==> src/rtl/bbs_pkg.sv <==
// Shared constants and types for the BBS bit packer.
package bbs_pkg;

   localparam int WORD_W_DEF     = 8;
   localparam int FIFO_DEPTH_DEF = 4;
   localparam int DROP_CNT_W     = 16;

   // Von Neumann extractor pair state
   typedef enum logic {
      DB_EMPTY      = 1'b0,
      DB_HAVE_FIRST = 1'b1
   } db_state_t;

endpackage

==> src/rtl/bbs_word_fifo.sv <==
// Synchronous word FIFO with occupancy output. A push into a full FIFO is
// accepted only if a pop happens on the same edge; otherwise it is ignored.
module bbs_word_fifo #(
   parameter int W     = 8,
   parameter int DEPTH = 4,
   parameter int LVL_W = $clog2(DEPTH) + 1
) (
   input  logic             clk,
   input  logic             reset_n,
   input  logic             push,
   input  logic [W-1:0]     wdata,
   input  logic             pop,
   output logic [W-1:0]     rdata,
   output logic [LVL_W-1:0] level,
   output logic             full,
   output logic             empty
);

   localparam int PTR_W = $clog2(DEPTH);

   logic [W-1:0]     mem [DEPTH];
   logic [PTR_W-1:0] wr_ptr;
   logic [PTR_W-1:0] rd_ptr;
   logic             wr_en;
   logic             rd_en;

   assign full  = (level == LVL_W'(DEPTH));
   assign empty = (level == '0);
   assign wr_en = push && (!full || pop);
   assign rd_en = pop && !empty;
   assign rdata = mem[rd_ptr];

   // Storage, pointers (wrap naturally, DEPTH is a power of two) and level
   always_ff @(posedge clk or negedge reset_n) begin
      if (!reset_n) begin
         for (int i = 0; i < DEPTH; i++) mem[i] <= '0;
         wr_ptr <= '0;
         rd_ptr <= '0;
         level  <= '0;
      end else begin
         if (wr_en) begin
            mem[wr_ptr] <= wdata;
            wr_ptr      <= wr_ptr + PTR_W'(1);
         end
         if (rd_en) rd_ptr <= rd_ptr + PTR_W'(1);
         if (wr_en && !rd_en)      level <= level + LVL_W'(1);
         else if (!wr_en && rd_en) level <= level - LVL_W'(1);
      end
   end

endmodule

==> src/rtl/bbs_bit_packer.sv <==
// Packs the BBS generator bit stream (optionally von Neumann whitened)
// LSB-first into words, buffers them and reports back-pressure drops.
//
// Debias FSM:
//   state          | meaning
//   DB_EMPTY       | no pending bit of the current pair
//   DB_HAVE_FIRST  | first bit of a pair stored, waiting for the second
module bbs_bit_packer
   import bbs_pkg::*;
#(
   parameter int WORD_W     = WORD_W_DEF,
   parameter int FIFO_DEPTH = FIFO_DEPTH_DEF,
   parameter int DEBIAS     = 1
) (
   input  logic                          clk,
   input  logic                          reset_n,
   input  logic                          bit_in,
   input  logic                          bit_valid,
   input  logic                          enable,
   output logic [WORD_W-1:0]             word_out,
   output logic                          word_valid,
   input  logic                          word_ready,
   output logic [$clog2(FIFO_DEPTH):0]   fifo_level,
   output logic                          overflow,
   output logic [DROP_CNT_W-1:0]         drop_count,
   input  logic                          clear_ovf
);

   localparam int CNT_W = (WORD_W > 1) ? $clog2(WORD_W) : 1;

   logic              accepted;
   logic              emit;
   logic              emit_bit;
   logic [WORD_W-1:0] acc;
   logic [WORD_W-1:0] word_next;
   logic [CNT_W-1:0]  bit_cnt;
   logic              last_bit;
   logic              push;
   logic              pop;
   logic              full;
   logic              empty;
   logic              drop;

   assign accepted = bit_valid & enable;

   generate
      if (DEBIAS != 0) begin : g_debias
         db_state_t db_state;
         logic      first_bit;

         assign emit     = accepted && (db_state == DB_HAVE_FIRST) && (first_bit != bit_in);
         assign emit_bit = first_bit;

         // Pair tracking: store the first bit, resolve on the second
         always_ff @(posedge clk or negedge reset_n) begin
            if (!reset_n) begin
               db_state  <= DB_EMPTY;
               first_bit <= 1'b0;
            end else if (accepted) begin
               if (db_state == DB_EMPTY) begin
                  first_bit <= bit_in;
                  db_state  <= DB_HAVE_FIRST;
               end else begin
                  db_state  <= DB_EMPTY;
               end
            end
         end
      end else begin : g_raw
         assign emit     = accepted;
         assign emit_bit = bit_in;
      end
   endgenerate

   assign last_bit = (bit_cnt == CNT_W'(WORD_W - 1));
   assign push     = emit && last_bit;
   assign pop      = word_valid && word_ready;
   assign drop     = push && full && !pop;

   // Accumulator with the emitted bit merged in, so a completing bit is pushed the same edge
   always_comb begin
      word_next          = acc;
      word_next[bit_cnt] = emit_bit;
   end

   // Accumulator and bit position; stale upper bits are overwritten before reuse
   always_ff @(posedge clk or negedge reset_n) begin
      if (!reset_n) begin
         acc     <= '0;
         bit_cnt <= '0;
      end else if (emit) begin
         acc     <= word_next;
         bit_cnt <= last_bit ? '0 : bit_cnt + CNT_W'(1);
      end
   end

   // Sticky overflow and saturating drop counter; a clear wins, then a same-edge drop counts
   always_ff @(posedge clk or negedge reset_n) begin
      if (!reset_n) begin
         overflow   <= 1'b0;
         drop_count <= '0;
      end else if (clear_ovf) begin
         overflow   <= drop;
         drop_count <= drop ? DROP_CNT_W'(1) : '0;
      end else if (drop) begin
         overflow <= 1'b1;
         if (drop_count != '1) drop_count <= drop_count + DROP_CNT_W'(1);
      end
   end

   bbs_word_fifo #(
      .W     (WORD_W),
      .DEPTH (FIFO_DEPTH)
   ) u_fifo (
      .clk     (clk),
      .reset_n (reset_n),
      .push    (push),
      .wdata   (word_next),
      .pop     (pop),
      .rdata   (word_out),
      .level   (fifo_level),
      .full    (full),
      .empty   (empty)
   );

   assign word_valid = !empty;

endmodule
==> config.mk <==
export PLATFORM = asap7
export DESIGN_NAME = bbs_bit_packer
export DESIGN_NICKNAME = d
export VERILOG_FILES = /design/src/rtl/bbs_pkg.sv /design/src/rtl/bbs_word_fifo.sv /design/src/rtl/bbs_bit_packer.sv
export SDC_FILE = /design/constraint.sdc
export NUM_CORES = 1
export LEC_CHECK = 0
export BUFFER_PORTS_ARGS = -buffer_cell BUFx4_ASAP7_75t_R
export CAP_MARGIN = 20
export CORE_MARGIN = 1
export CORE_UTILIZATION = 50
export CORNER = BC
export DETAILED_ROUTE_END_ITERATION = 10
export PLACE_DENSITY_LB_ADDON = 0.1
export SLEW_MARGIN = 0
export SYNTH_ARGS = -nofsm -noshare
export SYNTH_HDL_FRONTEND = slang
export SYNTH_SLANG_ARGS = --single-unit
==> constraint.sdc <==
# times in ps, capacitances in fF
create_clock -name clk -period 240 [get_ports clk]
set_clock_uncertainty 10 [all_clocks]
set_input_delay 12 -clock clk [delete_from_list [all_inputs] [get_ports clk]]
set_output_delay 12 -clock clk [all_outputs]
set_load 0.5 [all_outputs]
Word-level counts from Yosys, hierarchy flattened
Cells that the tools add are included.
Word-level totals
  register bits after elaboration: 69
  bits of input ports: 7
  output and inout bits: 29
  logic and storage cells: 75
Operators by class
  add/subtract/negate cells: 6
  magnitude comparators: 5
  equal/unequal tests: 4
  muxes and demuxes: 19
  bitwise gates (word level): 4
  reduce and logical (&&, ||, !) cells: 24
Operators with widths (count)
  16-bit two-way mux: 3
  32-bit bitwise mux: 1
  8-bit two-way mux: 3
  16-bit by 1-bit adder with 16-bit output (second input constant): 1
  8-bit binary-select mux with 2-bit select: 1
  8-bit demux with 2-bit select: 1
  16-bit != test (second input constant): 1
  1-bit logical AND: 12
  3-bit two-way mux: 3
  8-bit bitwise mux: 1
  3-bit by 1-bit adder with 3-bit output (second input constant): 2
  3-bit == test (second input constant): 2
  3-bit greater-or-equal comparator (second input constant): 2
  2-bit NOT with 3-bit output: 2
  2-bit nonzero test: 3
  1-bit zero test: 5
  1-bit two-way mux: 5
  2-bit by 1-bit adder with 2-bit output (second input constant): 2
  3-bit by 4-bit less-than comparator with 1-bit output (second input constant): 1
  2-bit AND reduction: 2
  1-bit demux with 3-bit select: 1
  3-bit by 1-bit greater-or-equal comparator with 1-bit output (second input constant): 1
  3-bit zero test: 1
  3-bit by 1-bit less-than comparator with 1-bit output (second input constant): 1
  5 further kinds: 5

Logic depth before layout (Yosys ltp)
Gate-level depths: netlist of the first run.
  depth after elaboration: 9
  depth in mapped cells: 8
  depth with buffers taken out: 7

Modules after synthesis
From an unflattened synthesis of the first run, not the netlist that was laid out.
Second synthesis, totals
  cells, all modules: 438
  area, all modules: 59.734 um^2
By module, submodules not included
  bbs_word_fifo: instances 1, cells an instance 229, area an instance 31.872 um^2, seq. area each 14.784 um^2
  bbs_bit_packer: instances 1, cells an instance 209, area an instance 27.862 um^2, seq. area each 11.372 um^2

Least setup slack after synthesis of the first run
No wires, ideal clock.
  path kind: register to register
  from: register g_debias.first_bit, in the netlist emit_bit
  to: register u_fifo.level[2]
  library setup time: 14.7 ps
  arrival: 229.4 ps
  data required time: 215.3 ps
  path slack: -14.0 ps
  stages on the path, launching flop included: 9
  buffers on the path: 1
  clock period less this slack: 254.0 ps
  cell sequence: DFFASRHQNx1 -> XOR2x2 -> OR5x1 -> BUFx3 -> OR3x1 -> FAx1 -> OR4x1 -> OA21x2 -> XNOR2x2
On the way
  longest elaborated chain between the ends: 7
  elaborated cells on any way between the ends: 9
  those cells by class: eq/ne (1); mux (1); reduce/logical (7)
Ends and longest elaborated chain
  start, declared: RTL line bbs_bit_packer.sv:49  | logic first_bit;
  start signal, assigned: RTL line bbs_bit_packer.sv:61  | first_bit <= bit_in;
  1-bit != test (*): RTL line bbs_bit_packer.sv:51  | assign emit = accepted && (db_state == DB_HAVE_FIRST) && (first_bit != bit_in);
  1-bit logical AND (*): RTL line bbs_bit_packer.sv:51
  1-bit logical AND (*): RTL line bbs_bit_packer.sv:75  | assign push = emit && last_bit;
  1-bit logical AND (*): RTL line bbs_word_fifo.sv:29  | assign wr_en = push && (!full || pop);
  1-bit zero test: RTL line bbs_word_fifo.sv:47  | else if (!wr_en && rd_en) level <= level - LVL_W'(1);
  1-bit logical AND: RTL line bbs_word_fifo.sv:47
  2-bit nonzero test (no source line)
  end signal, assigned: RTL line bbs_word_fifo.sv:46  | if (wr_en && !rd_en) level <= level + LVL_W'(1);
  end signal, assigned: RTL line bbs_word_fifo.sv:47
  end, declared: RTL line bbs_word_fifo.sv:14  | output logic [LVL_W-1:0] level,
Every way passes the cells marked *; elsewhere a longest branch is shown, timed or not.
A chain may end at the register's enable or synchronous reset.

Worst setup path after layout of the first run
  from: register g_debias.first_bit, in the netlist emit_bit
  to: register u_fifo.mem[10] (netlist bit)
On the way
  longest elaborated chain between the ends: 4
  elaborated cells on any way between the ends: 6
  those cells by class: eq/ne (1); mux (2); reduce/logical (3)
Ends and longest elaborated chain
  1-bit != test: RTL line bbs_bit_packer.sv:51
  1-bit logical AND: RTL line bbs_bit_packer.sv:51
  1-bit logical AND: RTL line bbs_bit_packer.sv:75
  1-bit logical AND: RTL line bbs_word_fifo.sv:29
  end signal, assigned by index: RTL line bbs_word_fifo.sv:42  | mem[wr_ptr] <= wdata;
  end, declared: RTL line bbs_word_fifo.sv:21  | logic [W-1:0] mem [DEPTH];
Parallel ways exist; a longest one is shown, timed or not.

==> results.json, run 1 <==
{
  "cts_buffer_depth": 2,
  "fmaxAchievable_mhz": 4210,
  "grt_pass1_wl_um": 1680,
  "peakVddDrop_mv": 11.4,
  "worstSetupEndpointType": "flip-flop",
  "grt_max_degree": 70,
  "grtUsageTotal_pct": 7.92,
  "max_stage_delay_ps": 47,
  "cts_tree": "done",
  "initial_core_util_pct": 50.6,
  "max_slew_margin_pct": 29.4,
  "cp-startpoint": "emit_bit",
  "ys_types": 28,
  "syn_to_final_growth_pct": 22.5,
  "drt_iter0_drc": 115,
  "dpl_cell_area_sq_um": 65.8,
  "fin_hold_ws_ps": 6.79,
  "clk_pin_slew_ps": 24,
  "crit_chain": "XOR2x2, OR5x1, BUFx3, OR4x1, BUFx6f, NAND2x1, OA21x2",
  "p_int_mw": 1.05,
  "rsz0062_at_grt": "true",
  "htree_levels": 3,
  "cts_buffers": 9,
  "async_flop_share_pct": 100,
  "vias_per_cell": 6.48,
  "critical_path.top_delay_family": "simple AND/OR/NAND/NOR gates",
  "die-width_um": 12.6,
  "finalHoldViolCount": 0,
  "status": "complete, no violations",
  "combPwrFrac_pct": 47.9,
  "fp.dieH_um": 12.6,
  "num_vias": 4039,
  "p_sw_mw": 0.579,
  "io_pins": 36,
  "cp.buffers_inverters": 2,
  "first_global_vias": 3618,
  "wire_per_inst_um": 1.69,
  "power_per_cell_area_nw_per_um2": 23700,
  "hold_class": "in -> reg",
  "synthTopCellsByArea": "DFFASRHQNx1 46%, NAND2x1 9.2%, OA21x2 9.1%",
  "final_cell_mix": "69 x DFFASRHQNx1, 69 x TIEHIx1, 58 x NAND2x1",
  "cp.arrival_ps": 259,
  "syn_avg_cell_area_sq_um": 0.142,
  "final_layout_size_suffix_gt1_share_pct": 33.2,
  "ant_nets": 0,
  "synth_area_leader_cell": "DFFASRHQNx1",
  "r2r-end": "u_fifo.mem[10]",
  "port_buffers": 35,
  "clock-root-buffer": "BUFx2",
  "worstMarginPinSlew_ps": 226,
  "clkSinkCount": 69,
  "wl_um": 1050,
  "p_seq_share_pct": 34.9,
  "design_area_sq_um": 69.1,
  "crit_type": "reg -> reg",
  "clkPwrFrac_pct": 17.1,
  "finalNetCount": 548,
  "crit_fanout": 8,
  "required_ps": 262,
  "synth_top_cell_area_share_pct": 46.4,
  "yosysSeqAreaShare_pct": 46.4,
  "synth_area_sq_um": 56.4,
  "leakage_nw": 39.2,
  "r2r_start": "emit_bit",
  "setup_viol": 0,
  "final_core_util_pct": 62.0,
  "post-route-drc-count": 0,
  "startpoint_type": "flip-flop",
  "synth-seq-cells": 69,
  "cp.depth": 7,
  "finalCriticalPeriod_ps": 237,
  "slowest_stage": "DFFASRHQNx1",
  "worst_r2r_path_depth": 7,
  "maxSlewViolCount": 0,
  "clkLatencyLatePin_ps": 46,
  "place_congestion": 0.524,
  "hpwl_um": 716,
  "drt-pass1-iter-count": 5,
  "yosys_warnings": 1,
  "overflow": 0,
  "setup.worst_path.end": "u_fifo.mem[10]",
  "antennaDiodeCount": 0,
  "coreArea_sq_um": 111,
  "rows": 39,
  "cap_violations": 0,
  "swShare_pct": 35.4,
  "synthCells": 398,
  "synth_ff_type": "DFFASRHQNx1",
  "r2r_slack_ps": 3,
  "die_area_sq_um": 159,
  "min_from": "word_ready",
  "fillers": 641,
  "min_period_over_period_pct": 98.9
}
## per-stage QoR
step | power, mW | TNS, ps | setup WS (ps) | std cells
floorplan | 1.15 | -11.4 | -11.4 | 466
detailed placement | 1.35 | 0 | 4.08 | 587
global route | 1.70 | -16.2 | -2.77 | 623
global placement | 1.34 | 0 | 6.02 | 587
finish | 1.63 | 0 | 2.70 | 623
CTS | 1.64 | 0 | 0.156 | 618
## cell type report
type                            instances  area, sq um  share of cell area [%]
Sequential cell                        69         26.2                    37.9
Multi-Input combinational cell        259         26.1                    37.8
Timing Repair Buffer                   85         7.95                    11.5
Tie cell                               69         3.02                    4.37
Tap cell                               78         2.27                    3.29
Inverter                               47         2.06                    2.98
Clock buffer                           16         1.53                    2.22
## layer usage
metal	GRT usage [%]	share of wire, %	vias to the layer above	wire, um
M6	0	0	0	0
M7	0	0	-	0
M1	-	-	1555	-
M2	19.0	40	2249	416
M4	2.10	8.0	35	84
M5	2.57	2.6	0	27
M3	15.4	50	200	524
## worst register-to-register path: cells and delay by family, from the launching register on
kind | cells | stage delay, ps
and+or+nand+nor | 3 | 87
xor gates and xnor gates | 1 | 24
AOI/OAI and AO/OA | 1 | 17
DFF | 1 | 47
buffers and inverters | 2 | 39
## registers in the layout, summed over array words and instances (netlist names), 2 cells and up
name and count:
u_fifo.mem 32, u_fifo.rd_ptr 2, u_fifo.wr_ptr 2, drop_count 16, u_fifo.level 3, bit_cnt 3, acc 8
## Yosys cell counts (2+ instances only)
cell type    instances
AND4x1               3
NOR2x1              17
NAND2x1             59
OR2x2                3
BUFx3                2
AND3x1               5
NOR3x1               2
BUFx2               13
BUFx6f               7
OR5x1                7
OA211x2              9
OR3x1               21
AO21x1              20
OAI21x1             11
AND2x2               3
XNOR2x2              7
DFFASRHQNx1         69
INVx1               47
OR4x1               21
OA21x2              50
AOI21x1             14
XOR2x2               2
## timing repair
item                                   in CTS  in global routing
endpoints found under the hold margin      86                  0
setup endpoints to repair                   0                 26
setup buffers                               0                  3
gates resized for setup                     0                  5
hold buffers                               15                  0
## power by group through the flow
stage | Sequential (mW) | Combinational, mW | Clock [mW]
2_1_floorplan | 0.590 | 0.563 | 0
3_3_place_gp | 0.579 | 0.759 | 0
3_5_place_dp | 0.581 | 0.765 | 0
4_1_cts | 0.570 | 0.779 | 0.286
5_1_grt | 0.576 | 0.821 | 0.299
6_report | 0.571 | 0.783 | 0.280
## cells by family after synthesis
kind of cell             count (synthesis)  share of synthesized area, %
flip-flops                              69                          46.4
AO/OA/AOI/OAI                          105                          19.4
adder cells (fa/ha/maj)                  1                         0.362
AND/OR/NAND/NOR                        144                          23.8
other                                    1                        0.0776
buffers and inverters                   69                          7.45
XOR/XNOR                                 9                          2.56
## how the worst min path moves through the flow
| stage | endpoint | slack [ps] | cells after the start |
|---|---|---|---|
| 2_1_floorplan | acc[0] | -15 | 0 |
| 3_3_place_gp | emit_bit | 24 | 2 |
| 3_5_place_dp | emit_bit | 24 | 2 |
| 4_1_cts | u_fifo.rd_ptr[0] | 5 | 4 |
| 5_1_grt | u_fifo.rd_ptr[0] | 4 | 4 |
| 6_report | u_fifo.rd_ptr[0] | 7 | 4 |
Power figures use the tool's default switching activity.
==> run 2, diff against run 1 <==
--- a/config.mk
+++ b/config.mk
@@ -7,9 +7,11 @@
 export LEC_CHECK = 0
 export BUFFER_PORTS_ARGS = -buffer_cell BUFx4_ASAP7_75t_R
 export CAP_MARGIN = 20
+export CORE_ASPECT_RATIO = 0.75
 export CORE_MARGIN = 1
 export CORE_UTILIZATION = 50
 export CORNER = BC
+export CTS_BUF_LIST = BUFx4_ASAP7_75t_R BUFx8_ASAP7_75t_R BUFx16f_ASAP7_75t_R
 export DETAILED_ROUTE_END_ITERATION = 10
 export PLACE_DENSITY_LB_ADDON = 0.1
 export SLEW_MARGIN = 0
==> results.json, run 2 (synthesis gave the netlist of run 1 again) <==
{
  "power_per_cell_area_nw_per_um2": 24000,
  "crit_type": "reg -> reg",
  "ant_nets": 0,
  "cts_setup_buffers": 0,
  "peakVddDrop_mv": 7.94,
  "fin_hold_ws_ps": 2.34,
  "leakage_nw": 38.3,
  "grtUsageTotal_pct": 8.54,
  "worstSetupEndpointType": "flip-flop",
  "required_ps": 263,
  "clkLatencyLatePin_ps": 46,
  "final_cell_mix": "69 x DFFASRHQNx1, 69 x TIEHIx1, 59 x NAND2x1",
  "min_period_over_period_pct": 97.6,
  "fillers": 611,
  "final-seq-area_sq_um": 26.2,
  "status": "complete, no violations",
  "startpoint_type": "flip-flop",
  "place_congestion": 0.528,
  "rsz0062_at_grt": "false",
  "wl_um": 1060,
  "swShare_pct": 35.5,
  "max_stage_delay_ps": 45,
  "port_buffers": 35,
  "grt_max_degree": 57,
  "hold_class": "in -> reg",
  "clock-root-buffer": "BUFx4",
  "die-width_um": 14.3,
  "drt_iter0_drc": 90,
  "hpwl_um": 725,
  "slowest_stage": "DFFASRHQNx1",
  "p_sw_mw": 0.580,
  "cap_violations": 0,
  "vias_per_cell": 6.71,
  "fp.dieH_um": 11.2,
  "overflow": 0,
  "first_global_vias": 3679,
  "combPwrFrac_pct": 47.7,
  "p_seq_share_pct": 35.0,
  "drt-m2-wl_um": 466,
  "clkPwrFrac_pct": 17.3,
  "largest_reg_flops": 32,
  "worst_slack_ps": 5.69,
  "rows": 33,
  "drt-pass1-iter-count": 3,
  "clkSinkCount": 69,
  "maxSlewViolCount": 0,
  "fmaxAchievable_mhz": 4270,
  "cts_tree": "done",
  "clk_pin_slew_ps": 16,
  "finalNetCount": 543,
  "top_register": "u_fifo.mem",
  "cp.arrival_ps": 257,
  "coreArea_sq_um": 109,
  "setup_viol": 0,
  "p_int_mw": 1.05,
  "cts_buffer_depth": 2,
  "dr_wl_m3_um": 477,
  "syn_to_final_growth_pct": 21.0,
  "cts_buffers": 9,
  "final_layout_size_suffix_gt1_share_pct": 32.1,
  "top_layer": "M5",
  "place_ws_ps": 9.06,
  "grt_pass1_wl_um": 1770,
  "post-route-drc-count": 0,
  "finalHoldViolCount": 0,
  "worstMarginPinSlew_ps": 190,
  "finalCriticalPeriod_ps": 234,
  "multi_input_area_sq_um": 26.0,
  "crit_chain": "XOR2x2, OR5x1, OR3x2, FAx1, OR4x1, OA21x2, XNOR2x2",
  "die_area_sq_um": 160,
  "wire_per_inst_um": 1.76,
  "wl_m4_um": 97,
  "crit_fanout": 3,
  "final_core_util_pct": 62.7,
  "htree_levels": 3,
  "initial_core_util_pct": 51.9,
  "max_slew_margin_pct": 40.5,
  "antennaDiodeCount": 0,
  "reg_top3": "u_fifo.mem x32, drop_count x16, acc x8",
  "num_vias": 4059,
  "io_pins": 36
}
[run 2: cell types whose count changed in the layout (fill, tap and decap cells not counted)]
cell | before | now
BUFx12 | 1 | 0
NAND2x1 | 58 | 59
OR3x1 | 19 | 20
BUFx2 | 30 | 17
OR3x2 | 3 | 2
NAND2x2 | 1 | 0
BUFx8 | 2 | 1
BUFx6f | 4 | 5
INVx2 | 0 | 2
BUFx3 | 28 | 23
BUFx4 | 36 | 47
[run 2: what timing repair did]
item,4_1_cts,5_1_grt
hold buffers,17,0
resized for setup,0,0
hold endpoints to repair,86,0
[run 2: area by class of cell]
class / count / area share [%]
sequential: 69 / 38.3
clock buffer: 13 / 2.05
multi-input combinational: 259 / 38.1
tap: 66 / 2.82
timing repair buffer: 80 / 11.1
inverter: 47 / 3.01
tie: 69 / 4.42
clock inverter: 2 / 0.171
[run 2: power by group through the flow]
| stage | clock network (mW) | logic [mW] | registers [mW] |
|---|---|---|---|
| after floorplan | 0 | 0.563 | 0.590 |
| after global placement | 0 | 0.762 | 0.580 |
| after detailed placement | 0 | 0.769 | 0.582 |
| after CTS | 0.288 | 0.783 | 0.572 |
| after global routing | 0.300 | 0.820 | 0.577 |
| final | 0.283 | 0.780 | 0.572 |
[run 2: critical path: cells and delay by family, from the launching register on]
family | cells | cell delay (ps)
compound gates | 1 | 16
xor+xnor | 2 | 44
fa+ha+maj | 1 | 21
flops | 1 | 45
simple gates | 3 | 84
[run 2: metrics by stage]
stage	cells	total power [mW]	area [sq um]	TNS, ps
after floorplan	466	1.15	59.4	-11.4
after CTS	605	1.64	68.2	0
after global routing	605	1.70	68.2	0
after global placement	573	1.34	65.5	0
final	605	1.64	68.2	0
after detailed placement	573	1.35	65.5	0
[run 2: final timing paths]
kind / from / end / slack [ps] / cells past startpoint
max reg2reg: emit_bit / u_fifo.level[2] / 6 / 7
min reg2reg: drop_count[9] / drop_count[9] / 31 / 1
max: emit_bit / u_fifo.level[2] / 6 / 7
min: word_ready / u_fifo.rd_ptr[1] / 2 / 4
min in group asynchronous: reset_n / u_fifo.mem[19] / 13 / 5
max in group asynchronous: reset_n / u_fifo.rd_ptr[1] / 138 / 5
[run 2: metal layers]
metal | track usage [%] | vias up
M7 | 0 | -
M6 | 0 | 0
M5 | 1.99 | 0
M4 | 2.73 | 30
M3 | 15.4 | 200
M2 | 21.9 | 2285
M1 | - | 1544
==> run 3, diff against run 2 <==
--- a/config.mk
+++ b/config.mk
@@ -12,6 +12,7 @@
 export CORE_UTILIZATION = 50
 export CORNER = BC
 export CTS_BUF_LIST = BUFx4_ASAP7_75t_R BUFx8_ASAP7_75t_R BUFx16f_ASAP7_75t_R
+export CTS_CLUSTER_DIAMETER = 15
 export DETAILED_ROUTE_END_ITERATION = 10
 export PLACE_DENSITY_LB_ADDON = 0.1
 export SLEW_MARGIN = 0
==> constraint.sdc (replaced) <==
# times in ps, capacitances in fF
create_clock -name clk -period 290 [get_ports clk]
set_clock_uncertainty 10 [all_clocks]
set_input_delay 14.5 -clock clk [delete_from_list [all_inputs] [get_ports clk]]
set_output_delay 14.5 -clock clk [all_outputs]
set_load 0.5 [all_outputs]
==> results.json, run 3 (synthesis gave the netlist of run 1 again) <==
{
  "r2r_start": "emit_bit",
  "finalNetCount": 523,
  "top_register": "u_fifo.mem",
  "setup_viol": 0,
  "worstMarginPinSlew_ps": 158,
  "drt_iter0_drc": 157,
  "cts_tree": "done",
  "die-width_um": 14.3,
  "syn_to_final_growth_pct": 17.6,
  "overflow": 0,
  "hpwl_um": 696,
  "clkLatencyLatePin_ps": 46,
  "final_layout_size_suffix_gt1_share_pct": 29.4,
  "place_congestion": 0.538,
  "max_slew_margin_pct": 50.8,
  "num_vias": 4004,
  "coreArea_sq_um": 109,
  "drt-pass1-iter-count": 4,
  "io_pins": 36,
  "largest_reg_flops": 32,
  "fp.dieH_um": 11.2,
  "min_from": "clear_ovf",
  "finalCriticalPeriod_ps": 256,
  "clkSinkCount": 69,
  "setup_tns_ps": 0,
  "reg_top3": "u_fifo.mem x32, drop_count x16, acc x8",
  "critical_path.top_delay_family": "simple AND/OR/NAND/NOR gates",
  "min_period_over_period_pct": 88.1,
  "grtUsageTotal_pct": 8.27,
  "cp.arrival_ps": 278,
  "first_global_vias": 3608,
  "wire_per_inst_um": 1.78,
  "initial_core_util_pct": 51.9,
  "cp-startpoint": "emit_bit",
  "rsz0062_at_grt": "false",
  "cts_buffers": 9,
  "startpoint_type": "flip-flop",
  "hold_class": "in -> reg",
  "slowest_stage": "OR5x1",
  "antennaDiodeCount": 0,
  "crit_type": "reg -> reg",
  "max_stage_delay_ps": 51,
  "final_cell_mix": "69 x DFFASRHQNx1, 69 x TIEHIx1, 59 x NAND2x1",
  "cap_violations": 0,
  "htree_levels": 3,
  "crit_chain": "XOR2x2, OR5x1, OR3x1, FAx1, OR4x1, OA21x2, XNOR2x2",
  "fin_hold_ws_ps": 1.85,
  "grt_pass1_wl_um": 1710,
  "clock-root-buffer": "BUFx4",
  "required_ps": 313,
  "worstSetupEndpointType": "flip-flop",
  "leakage_nw": 35.5,
  "fmaxAchievable_mhz": 3910,
  "status": "complete, no violations",
  "power_per_cell_area_nw_per_um2": 20200,
  "post-route-drc-count": 0,
  "grt_max_degree": 50,
  "clk_pin_slew_ps": 16,
  "ant_nets": 0,
  "vias_per_cell": 6.83,
  "finalHoldViolCount": 0,
  "crit_fanout": 8,
  "wl_um": 1040,
  "die_area_sq_um": 160,
  "peakVddDrop_mv": 4.93,
  "rows": 33,
  "cp.buffers_inverters": 0,
  "fillers": 608,
  "cts_buffer_depth": 2,
  "port_buffers": 35,
  "maxSlewViolCount": 0
}
[run 3: cell count changes in the layout (fill, tap and decap cells not counted)]
cell    change
BUFx6f      -5
BUFx3      -13
OR3x1       +1
INVx2       -2
OR3x2       -1
INVx5       +1
INVx3       +2
BUFx2       -2
[run 3: timing repair]
| action | CTS | global route |
|---|---|---|
| hold buffers | 15 | 0 |
| hold endpoints to repair | 86 | 0 |
| setup buffers | 0 | 0 |
| resized for setup | 0 | 0 |
| endpoints found under the setup margin | 0 | 0 |
[run 3: where the power goes]
group | internal [mW] | switching, mW
Sequential | 0.410 | 0.0750
Combinational | 0.323 | 0.280
Clock | 0.120 | 0.129
Total | 0.853 | 0.484
[run 3: cell type report]
class	instances	area (sq um)	share of cell area (%)
repair buffers	60	5.54	8.35
flip-flops and latches	69	26.2	39.4
well taps	66	1.92	2.90
tie cells	69	3.02	4.55
multi-input cells	259	26.0	39.2
inverters	47	2.06	3.10
clock inverters	3	0.248	0.374
clock buffers	13	1.40	2.11
[run 3: final timing paths]
check / to / slack [ps] / cells after the start
max in group asynchronous: u_fifo.wr_ptr[1] / 176 / 6
worst min-delay path: drop_count[3] / 2 / 4
worst min register to register: drop_count[9] / 32 / 1
worst max-delay path: u_fifo.level[2] / 34 / 7
min in group asynchronous: u_fifo.level[2] / 6 / 5
worst max register to register: u_fifo.level[2] / 34 / 7
[run 3: metal layers]
| metal | GRT usage [%] | wire length (um) | part of all wire, % | vias to the layer above |
|---|---|---|---|---|
| M2 | 21.2 | 457 | 44 | 2246 |
| M4 | 2.36 | 90 | 8.6 | 29 |
| M7 | 0 | 0 | 0 | - |
| M6 | 0 | 0 | 0 | 0 |
| M3 | 15.0 | 466 | 45 | 224 |
| M5 | 2.15 | 27 | 2.6 | 0 |
| M1 | - | - | - | 1505 |
[run 3: tightest hold or removal path: cells and delay by family]
family	cells	cell delay (ps)
buf+inv	2	35
simple gates	2	20
[run 3: stage by stage]
stage	instances	setup WS, ps	power, mW	instance area [sq um]	utilization, %
floorplan	466	36.0	0.955	59.4	-
global placement	555	43.1	1.09	63.6	58.5
detailed placement	555	38.8	1.09	63.6	58.5
CTS	586	35.6	1.34	66.3	61.0
global route	586	29.2	1.39	66.3	61.0
finish	586	34.4	1.34	66.3	61.0
